$ cat src/rtl/rf68851_sys_bridge.sv
// rf68851_sys_bridge
// Registered bridge between the rf68851 MMU memory-side port and the system
// bus. A request seen in IDLE is replayed on the system bus one cycle later;
// the system response is returned to the MMU one cycle after it is sampled.
// A watchdog turns an unanswered cycle into a bus error and records its
// address in tmo_adr_o.
//
// Handshake: the MMU holds s_cyc_i/s_stb_i high until it has seen one of
// s_ack_o/s_err_o/s_vpa_o, then drops s_stb_i. The bridge holds that
// response until s_stb_i is sampled low. On the system side the bridge holds
// stb_o high until one of err_i/ack_i/vpa_i is sampled high or the watchdog
// expires. cyc_o stays high while s_cyc_i is high, so a read-modify-write
// sequence keeps the bus locked. If the MMU drops s_stb_i before the response
// arrives, the system cycle still runs to completion and its response is
// discarded.
module rf68851_sys_bridge #(
  parameter int TMO_CYCLES = 255
) (
  input  logic        clk_i,
  input  logic        rst_i,
  input  logic [2:0]  s_fc_i,
  input  logic        s_cyc_i,
  input  logic        s_stb_i,
  input  logic        s_we_i,
  input  logic [3:0]  s_sel_i,
  input  logic [31:0] s_adr_i,
  input  logic [31:0] s_dat_i,
  input  logic        s_ios_i,
  output logic        s_ack_o,
  output logic        s_err_o,
  output logic        s_vpa_o,
  output logic [31:0] s_dat_o,
  output logic [2:0]  fc_o,
  output logic        cyc_o,
  output logic        stb_o,
  output logic        we_o,
  output logic [3:0]  sel_o,
  output logic [31:0] adr_o,
  output logic [31:0] dat_o,
  output logic        ios_o,
  input  logic        ack_i,
  input  logic        err_i,
  input  logic        vpa_i,
  input  logic [31:0] dat_i,
  output logic        timeout_o,
  output logic [31:0] tmo_adr_o
);

  localparam int CW = $clog2(TMO_CYCLES + 1);
  // Counter value in the last cycle stb_o may stay high unanswered.
  localparam logic [CW-1:0] TMO_LAST = CW'(TMO_CYCLES - 1);

  typedef enum logic [1:0] {
    IDLE  = 2'd0,
    REQ   = 2'd1,
    HOLD  = 2'd2,
    DRAIN = 2'd3
  } state_t;

  state_t        state_q, state_d;
  logic [CW-1:0] cnt_q, cnt_d;
  logic          s_ack_q, s_ack_d;
  logic          s_err_q, s_err_d;
  logic          s_vpa_q, s_vpa_d;
  logic [31:0]   s_dat_q, s_dat_d;
  logic [2:0]    fc_q, fc_d;
  logic          cyc_q, cyc_d;
  logic          stb_q, stb_d;
  logic          we_q, we_d;
  logic [3:0]    sel_q, sel_d;
  logic [31:0]   adr_q, adr_d;
  logic [31:0]   dat_q, dat_d;
  logic          ios_q, ios_d;
  logic          tmo_q, tmo_d;
  logic [31:0]   tmo_adr_q, tmo_adr_d;

  logic          any_rsp;
  logic          tmo_hit;
  logic          deliver;
  logic [CW-1:0] cnt_inc;

  assign any_rsp = err_i | ack_i | vpa_i;
  assign tmo_hit = (cnt_q == TMO_LAST);
  // The MMU still wants the answer only while in REQ with its strobe up.
  assign deliver = (state_q == REQ) && s_stb_i;
  // The watchdog counter saturates instead of wrapping.
  assign cnt_inc = (cnt_q == {CW{1'b1}}) ? cnt_q : cnt_q + CW'(1);

  // Next-state and registered-output logic of the bridge FSM.
  always_comb begin
    state_d   = state_q;
    cnt_d     = cnt_q;
    s_ack_d   = s_ack_q;
    s_err_d   = s_err_q;
    s_vpa_d   = s_vpa_q;
    s_dat_d   = s_dat_q;
    fc_d      = fc_q;
    cyc_d     = cyc_q;
    stb_d     = stb_q;
    we_d      = we_q;
    sel_d     = sel_q;
    adr_d     = adr_q;
    dat_d     = dat_q;
    ios_d     = ios_q;
    tmo_d     = 1'b0;
    tmo_adr_d = tmo_adr_q;

    case (state_q)
      IDLE: begin
        // A locked cycle persists only while the MMU keeps s_cyc_i high.
        cyc_d = cyc_q & s_cyc_i;
        if (s_cyc_i && s_stb_i) begin
          fc_d    = s_fc_i;
          we_d    = s_we_i;
          sel_d   = s_sel_i;
          adr_d   = s_adr_i;
          dat_d   = s_dat_i;
          ios_d   = s_ios_i;
          cyc_d   = 1'b1;
          stb_d   = 1'b1;
          cnt_d   = '0;
          state_d = REQ;
        end
      end

      REQ, DRAIN: begin
        cnt_d = cnt_inc;
        if (any_rsp) begin
          // A response beats a watchdog expiry in the same cycle.
          stb_d = 1'b0;
          cyc_d = s_cyc_i;
          if (deliver) begin
            s_err_d = err_i;
            s_ack_d = ~err_i & ack_i;
            s_vpa_d = ~err_i & ~ack_i & vpa_i;
            if (!err_i && ack_i && !we_q) begin
              s_dat_d = dat_i;
            end
            state_d = HOLD;
          end else begin
            state_d = IDLE;
          end
        end else if (tmo_hit) begin
          stb_d     = 1'b0;
          cyc_d     = s_cyc_i;
          tmo_d     = 1'b1;
          tmo_adr_d = adr_q;
          if (deliver) begin
            s_err_d = 1'b1;
            state_d = HOLD;
          end else begin
            state_d = IDLE;
          end
        end else if (!deliver) begin
          state_d = DRAIN;
        end
      end

      HOLD: begin
        cyc_d = cyc_q & s_cyc_i;
        if (!s_stb_i) begin
          s_ack_d = 1'b0;
          s_err_d = 1'b0;
          s_vpa_d = 1'b0;
          state_d = IDLE;
        end
      end

      default: begin
        state_d = IDLE;
      end
    endcase
  end

  // State and output registers; reset clears everything including the
  // watchdog counter and the recorded timeout address.
  always_ff @(posedge clk_i or posedge rst_i) begin
    if (rst_i) begin
      state_q   <= IDLE;
      cnt_q     <= '0;
      s_ack_q   <= 1'b0;
      s_err_q   <= 1'b0;
      s_vpa_q   <= 1'b0;
      s_dat_q   <= '0;
      fc_q      <= '0;
      cyc_q     <= 1'b0;
      stb_q     <= 1'b0;
      we_q      <= 1'b0;
      sel_q     <= '0;
      adr_q     <= '0;
      dat_q     <= '0;
      ios_q     <= 1'b0;
      tmo_q     <= 1'b0;
      tmo_adr_q <= '0;
    end else begin
      state_q   <= state_d;
      cnt_q     <= cnt_d;
      s_ack_q   <= s_ack_d;
      s_err_q   <= s_err_d;
      s_vpa_q   <= s_vpa_d;
      s_dat_q   <= s_dat_d;
      fc_q      <= fc_d;
      cyc_q     <= cyc_d;
      stb_q     <= stb_d;
      we_q      <= we_d;
      sel_q     <= sel_d;
      adr_q     <= adr_d;
      dat_q     <= dat_d;
      ios_q     <= ios_d;
      tmo_q     <= tmo_d;
      tmo_adr_q <= tmo_adr_d;
    end
  end

  assign s_ack_o   = s_ack_q;
  assign s_err_o   = s_err_q;
  assign s_vpa_o   = s_vpa_q;
  assign s_dat_o   = s_dat_q;
  assign fc_o      = fc_q;
  assign cyc_o     = cyc_q;
  assign stb_o     = stb_q;
  assign we_o      = we_q;
  assign sel_o     = sel_q;
  assign adr_o     = adr_q;
  assign dat_o     = dat_q;
  assign ios_o     = ios_q;
  assign timeout_o = tmo_q;
  assign tmo_adr_o = tmo_adr_q;

endmodule

$ cat config.mk
export PLATFORM = ihp-sg13g2
export DESIGN_NAME = rf68851_sys_bridge
export DESIGN_NICKNAME = d
export VERILOG_FILES = /design/src/rtl/rf68851_sys_bridge.sv
export SDC_FILE = /design/constraint.sdc
export NUM_CORES = 1
export LEC_CHECK = 0
export ABC_AREA = 1
export BUFFER_PORTS_ARGS = -buffer_cell sg13g2_buf_2
export CAP_MARGIN = 0
export CORE_ASPECT_RATIO = 1.1
export CORE_MARGIN = 20
export CORE_UTILIZATION = 50
export DETAILED_ROUTE_END_ITERATION = 8
export PLACE_DENSITY = 0.81
export SLEW_MARGIN = 30
export SYNTH_ARGS = -nofsm -noshare
export SYNTH_HDL_FRONTEND = slang
export SYNTH_SLANG_ARGS = --single-unit
$ cat constraint.sdc
create_clock -name clk_i -period 4.5 [get_ports clk_i]
set_clock_uncertainty 0.2 [all_clocks]
set_input_delay 0.9 -clock clk_i [delete_from_list [all_inputs] [get_ports clk_i]]
set_output_delay 0.9 -clock clk_i [all_outputs]
set_load 0.01 [all_outputs]
==> results of run 1 <==
worst min-delay path, cell delays in order, from the launching register on:
cell,delay (ps)
dfrbpq_1,170
nand2_1,40
nand2_1,40
flip-flops by register name (all words and copies together), names as in the netlist, 2 cells and up:
| name | flops |
|---|---|
| adr_o | 32 |
| cnt_q | 8 |
| dat_o | 32 |
| fc_o | 3 |
| s_dat_o | 32 |
| sel_o | 4 |
| state_q | 2 |
| tmo_adr_o | 32 |
stage by stage:
| stage | cells | hold WS (ps) |
|---|---|---|
| after CTS | 740 | 103 |
| final | 740 | 94.2 |
| after global routing | 740 | 119 |
| after floorplan | 404 | 81.9 |
| after global placement | 684 | 81.1 |
| after detailed placement | 684 | 93.0 |
per-layer routing:
metal | wire length (µm) | up-vias | global-route usage
Metal1 | - | 2202 | -
Metal2 | 11900 | 1984 | 0.203
Metal3 | 12100 | 32 | 0.152
Metal4 | 193 | 0 | 0.00137
Metal5 | 0 | - | 0
power by group:
group          switching [mW]  internal [mW]
clock network           0.453           1.06
registers               0.194           2.48
logic                   0.423          0.510
Yosys cell counts, types with 3 or more instances:
library cell / n / area share
buf_16: 3 / 0.012
nand3_1: 6 / 0.0049
nand4_1: 4 / 0.0039
dfrbpq_1: 153 / 0.67
buf_4: 8 / 0.010
a21oi_1: 6 / 0.0049
nor2_1: 9 / 0.0058
nand2_1: 19 / 0.012
nor3_1: 3 / 0.0024
mux2_1: 135 / 0.22
nand2_2: 4 / 0.0039
o21ai_1: 10 / 0.0081
nor2_2: 3 / 0.0029
inv_1: 18 / 0.0087
nor3_2: 3 / 0.0044
buf_8: 5 / 0.011
how the worst min path moves through the flow:
stage,start,end,cells past startpoint
after floorplan,cnt_q[7],cnt_q[7],2
after global placement,cyc_o,cyc_o,2
after detailed placement,s_ack_o,s_ack_o,2
after CTS,stb_o,stb_o,2
after global routing,stb_o,stb_o,2
final,stb_o,stb_o,2
logic make-up after synthesis:
logic type | after synthesis
multiplexers | 137
flip-flops | 153
AO/OA/AOI/OAI | 19
buffers and inverters | 38
AND/OR/NAND/NOR | 57
layout make-up:
| class | instances | area, µm² | area share |
|---|---|---|---|
| clock buffer | 49 | 1500 | 0.100 |
| clock inverter | 7 | 38.1 | 0.00254 |
| inverter | 21 | 127 | 0.00848 |
| multi-input combinational | 213 | 3200 | 0.214 |
| sequential | 153 | 7500 | 0.500 |
| timing repair buffer | 297 | 2620 | 0.175 |
==> qor.txt, run 1 <==
leak pwr: 550 nW
Setup crit end: tmo_adr_o[11]
Pre-antenna DRT Iters: 4
Placement Setup Slack: 2020 ps
Final setup viols: 0
Critical R2R Launch: state_q[0]
GP Congestion: 0.617
Mapped Cells: 404
setup ws final: 2400 ps
Slew Viols, Final: 0
post-layout util: 0.695
setup tns final: 0 ps
WP buf/inv: 3
Clock Latency Late Sink: 370 ps
Final Cell Area: 15000 µm²
setup bufs post-CTS: 0
CTS Buf Count: 49
post-route clock period utilization: 0.467
status: finished with violations
warnings from Yosys: 1
predominant post-synthesis flop cell: dfrbpq_1
Worst setup SP type: input pin
first-pass GRT wire length: 35700 µm
port buffer count: 254
actual slew at the worst max-slew pin: 260 ps
Largest stage delay, worst path: 260 ps
most frequent cells in the layout: buf_2 (254), dfrbpq_1 (153), mux2_1 (135)
CTS Hold Bufs: 0
largest net degree at the start of global routing: 17
Crit Path Category: input pin to register
Placement Cell Area: 13400 µm²
Worst setup EP type: register
r2r endpoint: tmo_adr_o[11]
antenna viol nets, final: 0
Detail Placement HPWL: 19500 µm
Starting DRT DRC Count: 138
sequential area share after synthesis: 0.669
Cell Area, Synth: 11200 µm²
# Taps: 0
count of different cell masters after synthesis: 27
ant diodes: 0
GRT Total Usage: 0.0879
Min Clock Period, post-route: 2100 ps
synthesized area per cell: 27.7 µm²
Critical Path Fanout Max: 8
cts repair resizes: 0
clk sink count: 153
core area: 21600 µm²
Crit path depth: 7
RSZ-0062 raised after global routing: false
XOR/XNOR Fraction of Synth Area: 0
Crit path max-delay family: buffers and inverters
Area Overhead vs Synth: 33.7%
initial antenna violation count: 0
compound-gate portion of the synthesized area: 0.0164
die area: 36000 µm²
Critical Path AT: 2140 ps
Yosys reg bits: 153
io pins: 255
CTS Buffer Depth: 3
Net Count, Synth: 516
max-fanout violation count: 1
R2R Setup Slk: 2730 ps
Req. time, crit path: 4540 ps
Max rail drop VDD: 3920 µV
failing checks: fanout limit
vias in the first global route: 4733
DRT Wirelength: 24200 µm
simple logic cell fraction of the synthesized area: 0.0474
GRT overflow: 0
ratio of cells with drive above 1 in the final layout: 0.435
Die H: 197 µm
# nets final: 847
post-route total power: 5.12 mW
CTS tree: done
CTS root buf: buf_8
row count: 40
DR DRC count: 0
Hold Vio Cnt, Final: 0
Worst-path clk slew: 30 ps
worst hold path class: register to register
commonest non-fill, non-tap cell in the layout: buf_2
power per cell area: 342 nW/µm²
Die X-Extent: 183 µm
CP startpoint: err_i
Critical Path, Cell by Cell: buf_2 > nor3_2 > nand2_1 > nor2_2 > buf_1 > buf_1 > mux2_1
relative slew slack: 0.896
Initial Util: 0.520
fillers: 912
Worst R2R Path Depth: 6
DR vias: 4218
mux cell area share after synthesis: 0.222
wire per inst: 32.7 µm
via/cell ratio: 5.70
fmax: 476 MHz
max cap viols: 0
most used cell, CP: buf_1
Worst path slowest cell: buf_1
largest family of logic cells by synthesized area: multiplexers
H-tree depth: 5
(Power assumes the default switching activity.)
==> inputs of run 2 (changes only) <==
Settings changed: CORE_UTILIZATION 50 to 45, PLACE_DENSITY 0.81 to 0.77.
Clock period 4.5 ns to 1.85 ns, I/O delays scaled along.
==> run 2 against run 1 <==
The run still ends with fanout limit unresolved. Flip-flop and latch count unchanged. Combinational power increased to 2.7 times the previous value. Global-route usage increased by 0.85 points. Largest power group unchanged. Core utilization fell by 0.66 points. Wire length up 20%. Critical endpoint is now tmo_adr_o[21]. Worst hold slack worse by 83 ps. Register-to-register slack worse by 2400 ps. Non-clock buffer count is 113 higher. Sequential share of layout area down 5.4 points. Highest routed layer unchanged.
==> qor.txt, run 2 (synthesized netlist as in run 1, its figures left out) <==
fin cells: 853 (+15%)
cts repair resizes: 0 (unchanged)
port buffer count: 254 (unchanged)
Metal3 WL: 12700 µm (+5.6%)
Metal4 routed WL: 664 µm (+240%)
DRT Wirelength: 29100 µm (+20%)
via/cell ratio: 5.64 (-1.0%)
ratio of cells with drive above 1 in the final layout: 0.396 (-0.0389)
Starting DRT DRC Count: 267 (+93%)
Largest stage delay, worst path: 370 ps (+110 ps)
Worst-path clk slew: 20 ps (about the same)
relative slew slack: 0.904 (+0.00748)
Min Clock Period, post-route: 1670 ps
Sequential Power Share: 0.514 (-0.009)
actual slew at the worst max-slew pin: 241 ps (-18.8 ps)
worst hold path class: input pin to register
CP startpoint: ack_i
Req. time, crit path: 1900 ps (-2640 ps)
H-tree depth: 5 (unchanged)
die area: 39100 µm² (+8.7%)
setup bufs post-CTS: 0 (unchanged)
Area Overhead vs Synth: 50.1%
setup tns final: 0 ps (unchanged)
Die H: 206 µm (+4.3%)
CTS Buf Count: 49 (unchanged)
Hold Vio Cnt, Final: 0 (unchanged)
fillers: 963 (+5.6%)
post-layout util: 0.689 (-0.00659)
Critical Path AT: 1730 ps (-410 ps)
HP Start: s_adr_i[31]
Internal: 9.99 mW (+150%)
Detail Placement HPWL: 19300 µm (-0.53%)
leak pwr: 663 nW (+20%)
CTS Hold Bufs: 100 (+100)
GRT Total Usage: 0.0964 (+0.00848)
post-route clock period utilization: 0.904
DR vias: 4813 (+14%)
first-pass GRT wire length: 41500 µm (+16%)
fmax: 598 MHz
Clock Latency Late Sink: 380 ps (about the same)
Crit Path Category: input pin to register
GP Congestion: 0.613 (-0.63%)
switch share: 0.217 (+0.00755)
Max rail drop VDD: 6820 µV (+74%)
clk sink count: 153 (unchanged)
Critical Path Fanout Max: 8 (unchanged)
largest net degree at the start of global routing: 17 (unchanged)
WP buf/inv: 3 (unchanged)
RSZ-0062 raised after global routing: false
CTS Buffer Depth: 3 (unchanged)
DR DRC count: 0 (unchanged)
status: finished with violations
post-route total power: 12.8 mW (+150%)
Metal2 Wirelength: 15700 µm (+31%)
Pre-antenna DRT Iters: 4 (unchanged)
io pins: 255 (unchanged)
core area: 24400 µm² (+13%)
Slew Viols, Final: 0 (unchanged)
Worst setup SP type: input pin
Final setup viols: 0 (unchanged)
Die X-Extent: 190 µm (+4.2%)
wire per inst: 34.1 µm (+4.2%)
max cap viols: 0 (unchanged)
antenna viol nets, final: 0 (unchanged)
Critical Path, Cell by Cell: dlygate4sd3_1 > buf_2 > nor3_2 > nand2_1 > nor2_2 > buf_2 > mux2_1
Worst path slowest cell: dlygate4sd3_1
# nets final: 960 (+13%)
most frequent cells in the layout: buf_2 (266), dfrbpq_1 (153), mux2_1 (135)
initial antenna violation count: 0 (unchanged)
row count: 43 (+7.5%)
failing checks: fanout limit
Comb power frac: 0.195 (+0.013)
power per cell area: 759 nW/µm² (+120%)
commonest non-fill, non-tap cell in the layout: buf_2
Crit path max-delay family: buffers and inverters
CTS root buf: buf_8
CTS tree: done
Initial Util: 0.459 (-0.0610)
most used cell, CP: buf_2
vias in the first global route: 5127 (+8.3%)
Psw: 2.76 mW (+160%)
max-fanout violation count: 1 (unchanged)
clock network power share: 0.292 (-0.003)
# Taps: 0 (unchanged)
Critical R2R Launch: state_q[0]
ant diodes: 0 (unchanged)
Worst setup EP type: register
GRT overflow: 0 (unchanged)
Inst Count DP: 693 (+1.3%)
## run 2: cell count changes in the layout (fill, tap and decap cells not counted), sizes merged
| cell | change |
|---|---|
| buf | +9 |
| dlygate4sd3 | +104 |
## run 2: cell type report
type	instances	area, µm²	area share
clock inverter	7	38.1	0.00227
timing repair buffer	410	4440	0.264
sequential	153	7500	0.446
multi-input combinational	213	3200	0.191
inverter	21	132	0.00788
clock buffer	49	1500	0.0894
## run 2: power groups by stage
stage / logic, mW / clock network [mW] / registers, mW
after floorplan: 0.975 / 0 / 6.64
after global placement: 2.26 / 0 / 6.52
after detailed placement: 2.29 / 0 / 6.55
after CTS: 2.44 / 3.73 / 6.53
after global routing: 2.66 / 3.92 / 6.66
final: 2.48 / 3.72 / 6.55
## run 2: final timing paths
path / slack [ps] / cells after the start / endpoint
min: 10 / 2 / adr_o[31]
min reg2reg: 90 / 2 / stb_o
min in group asynchronous: 140 / 3 / cnt_q[7]
max: 180 / 7 / tmo_adr_o[21]
max reg2reg: 360 / 6 / s_dat_o[20]
max in group asynchronous: 840 / 5 / s_dat_o[22]
## run 2: metrics by stage
stage          hold slack, ps  cell area (µm²)  worst slack (ps)
4_1_cts                 0.599            16800               181
3_3_place_gp             78.6            13600               188
6_report                 11.0            16800               177
3_5_place_dp             90.6            13600               176
2_1_floorplan            81.9            11200               405
5_1_grt                  13.8            16800              84.7
## run 2: metal layers
layer / vias to the layer above / track usage / part of all wire
Metal2: 2292 / 0.246 / 0.54
Metal3: 98 / 0.148 / 0.44
Metal1: 2423 / - / -
Metal5: - / 0 / 0
Metal4: 0 / 0.00390 / 0.023
==> inputs of run 3 (changes only) <==
Settings changed: BUFFER_PORTS_ARGS -buffer_cell sg13g2_buf_2 to not set, CORE_ASPECT_RATIO 1.1 to 0.7, CORE_MARGIN 20 to 22, CORE_UTILIZATION 45 to 55, DONT_BUFFER_PORTS set to 1.
==> run 3 against run 2 <==
The flow still finishes with violations (fanout limit). Via count decreased by 17%. Clock power is essentially flat. Combinational power decreased by 47%. Wire length decreased by 6.8%. Core utilization increased by 4.4 points. Sequential power rose by 7.2%. Cell count fell by 28%. Flip-flop and latch count is the same. Die area fell by 10%. Critical path depth down 2. Worst hold slack better by 43 ps. Critical path type is now register to register. Critical endpoint is now s_ack_o.
==> qor.txt, run 3 (synthesized netlist as in run 1, its figures left out) <==
CTS Buf Count: 49 (unchanged)
ratio of cells with drive above 1 in the final layout: 0.128 (-0.268)
Metal3 WL: 12300 µm (-3.1%)
post-route clock period utilization: 0.897 (-0.00719)
GP Congestion: 0.618 (+0.80%)
wire per inst: 44.4 µm (+30%)
Die X-Extent: 215 µm (+13%)
status: finished with violations
core area: 20000 µm² (-18%)
failing checks: fanout limit
CTS root buf: buf_8
leak pwr: 500 nW (-25%)
Clock Latency Late Sink: 360 ps (-20 ps)
Slew Viols, Final: 0 (unchanged)
CTS Buffer Depth: 3 (unchanged)
first-pass GRT wire length: 37500 µm (-9.7%)
clk sink count: 153 (unchanged)
via/cell ratio: 6.56 (+16%)
Inst Count DP: 443 (-36%)
# nets final: 717 (-25%)
largest net degree at the start of global routing: 17 (unchanged)
Largest stage delay, worst path: 410 ps (+40 ps)
GRT Total Usage: 0.0997 (+0.00333)
Pre-antenna DRT Iters: 4 (unchanged)
setup bufs post-CTS: 0 (unchanged)
power per cell area: 823 nW/µm² (+8.5%)
vias in the first global route: 4211 (-18%)
DR DRC count: 0 (unchanged)
Worst-path clk slew: 30 ps (about the same)
row count: 31 (-28%)
fin cells: 610 (-28%)
Critical Path AT: 1690 ps (-40 ps)
Req. time, crit path: 1880 ps (-20 ps)
Critical R2R Launch: state_q[0]
fillers: 676 (-30%)
CP startpoint: state_q[0]
H-tree depth: 5 (unchanged)
Metal4 routed WL: 411 µm (-38%)
most frequent cells in the layout: dfrbpq_1 (153), mux2_1 (135), dlygate4sd3_1 (111)
antenna viol nets, final: 0 (unchanged)
Crit Path Category: register to register
Worst setup EP type: register
# Taps: 0 (unchanged)
initial antenna violation count: 0 (unchanged)
max-fanout violation count: 1 (unchanged)
fmax: 603 MHz (+0.80%)
RSZ-0062 raised after global routing: false
actual slew at the worst max-slew pin: 244 ps (+2.94 ps)
die area: 35100 µm² (-10%)
Min Clock Period, post-route: 1660 ps (-13.3 ps)
R2R Setup Slk: 190 ps (-170 ps)
Metal2 Wirelength: 14300 µm (-8.5%)
setup tns final: 0 ps (unchanged)
relative slew slack: 0.903 (-0.00117)
Hold Vio Cnt, Final: 0 (unchanged)
ant diodes: 0 (unchanged)
Critical Path Fanout Max: 6 (-2)
Initial Util: 0.561 (+0.102)
CTS tree: done
CTS Hold Bufs: 101 (+1.0%)
worst hold path class: input pin to register
HP Start: s_stb_i
Starting DRT DRC Count: 178 (-33%)
Detail Placement HPWL: 18400 µm (-4.9%)
DR vias: 4004 (-17%)
most used cell, CP: o21ai_1
Area Overhead vs Synth: 30.5%
GRT overflow: 0 (unchanged)
Final setup viols: 0 (unchanged)
commonest non-fill, non-tap cell in the layout: dfrbpq_1
Die H: 163 µm (-20%)
Placement Setup Slack: 225 ps (+49.3 ps)
DRT Wirelength: 27100 µm (-6.8%)
cts repair resizes: 0 (unchanged)
port buffer count: 0 (-100%)
max cap viols: 0 (unchanged)
Worst setup SP type: register
io pins: 255 (unchanged)
setup ws final: 190 ps (+13.3 ps)
Critical Path, Cell by Cell: nand3_1 > o21ai_1 > nand4_1 > dlygate4sd3_1 > o21ai_1
Worst path slowest cell: dlygate4sd3_1
Max rail drop VDD: 8180 µV (+20%)
run 3: cell types whose count changed in the layout (fill, tap and decap cells not counted), sizes merged:
cell,previous run,this run
buf,355,105
dlygate4sd3,104,111
run 3: worst max-delay path: cells and delay by family, from the launching register on:
kind / cells / cell delay, ps
AO/OA/AOI/OAI: 2 / 290
buffers and inverters: 1 / 410
flip-flops: 1 / 250
AND/OR/NAND/NOR: 2 / 380
run 3: final timing paths:
kind,endpoint,cells after the start
min reg2reg,cnt_q[7],2
max in group asynchronous,adr_o[3],5
max,s_ack_o,5
min,state_q[0],3
max reg2reg,s_ack_o,5
min in group asynchronous,cnt_q[6],2
run 3: cell type report:
type	count	area, µm²	area share
Sequential cell	153	7500	0.512
Multi-Input combinational cell	213	3200	0.219
Timing Repair Buffer	167	2250	0.154
Clock buffer	49	1500	0.103
Inverter	21	132	0.00906
Clock inverter	7	38.1	0.00261
run 3: routing by layer:
layer / GRT usage / part of all wire / up-vias
Metal5: 0 / 0 / -
Metal3: 0.162 / 0.46 / 69
Metal1: - / - / 1935
Metal4: 0.000908 / 0.015 / 0
Metal2: 0.246 / 0.53 / 2000
run 3: through the flow:
stage | instance area (µm²) | power (mW) | hold WS (ps) | util
after global routing | 14600 | 12.4 | 49.8 | 0.732
after detailed placement | 11300 | 8.14 | 103 | 0.564
after CTS | 14500 | 11.9 | -57.3 | 0.724
final | 14600 | 12.0 | 54.0 | 0.732
after floorplan | 11200 | 7.62 | 81.9 | -
after global placement | 11300 | 8.08 | 102 | 0.564
run 3: power breakdown:
| group | internal, mW | switching [mW] |
|---|---|---|
| clock | 2.57 | 1.13 |
| sequential | 6.05 | 0.966 |
| combinational | 0.807 | 0.511 |
| total | 9.43 | 2.61 |
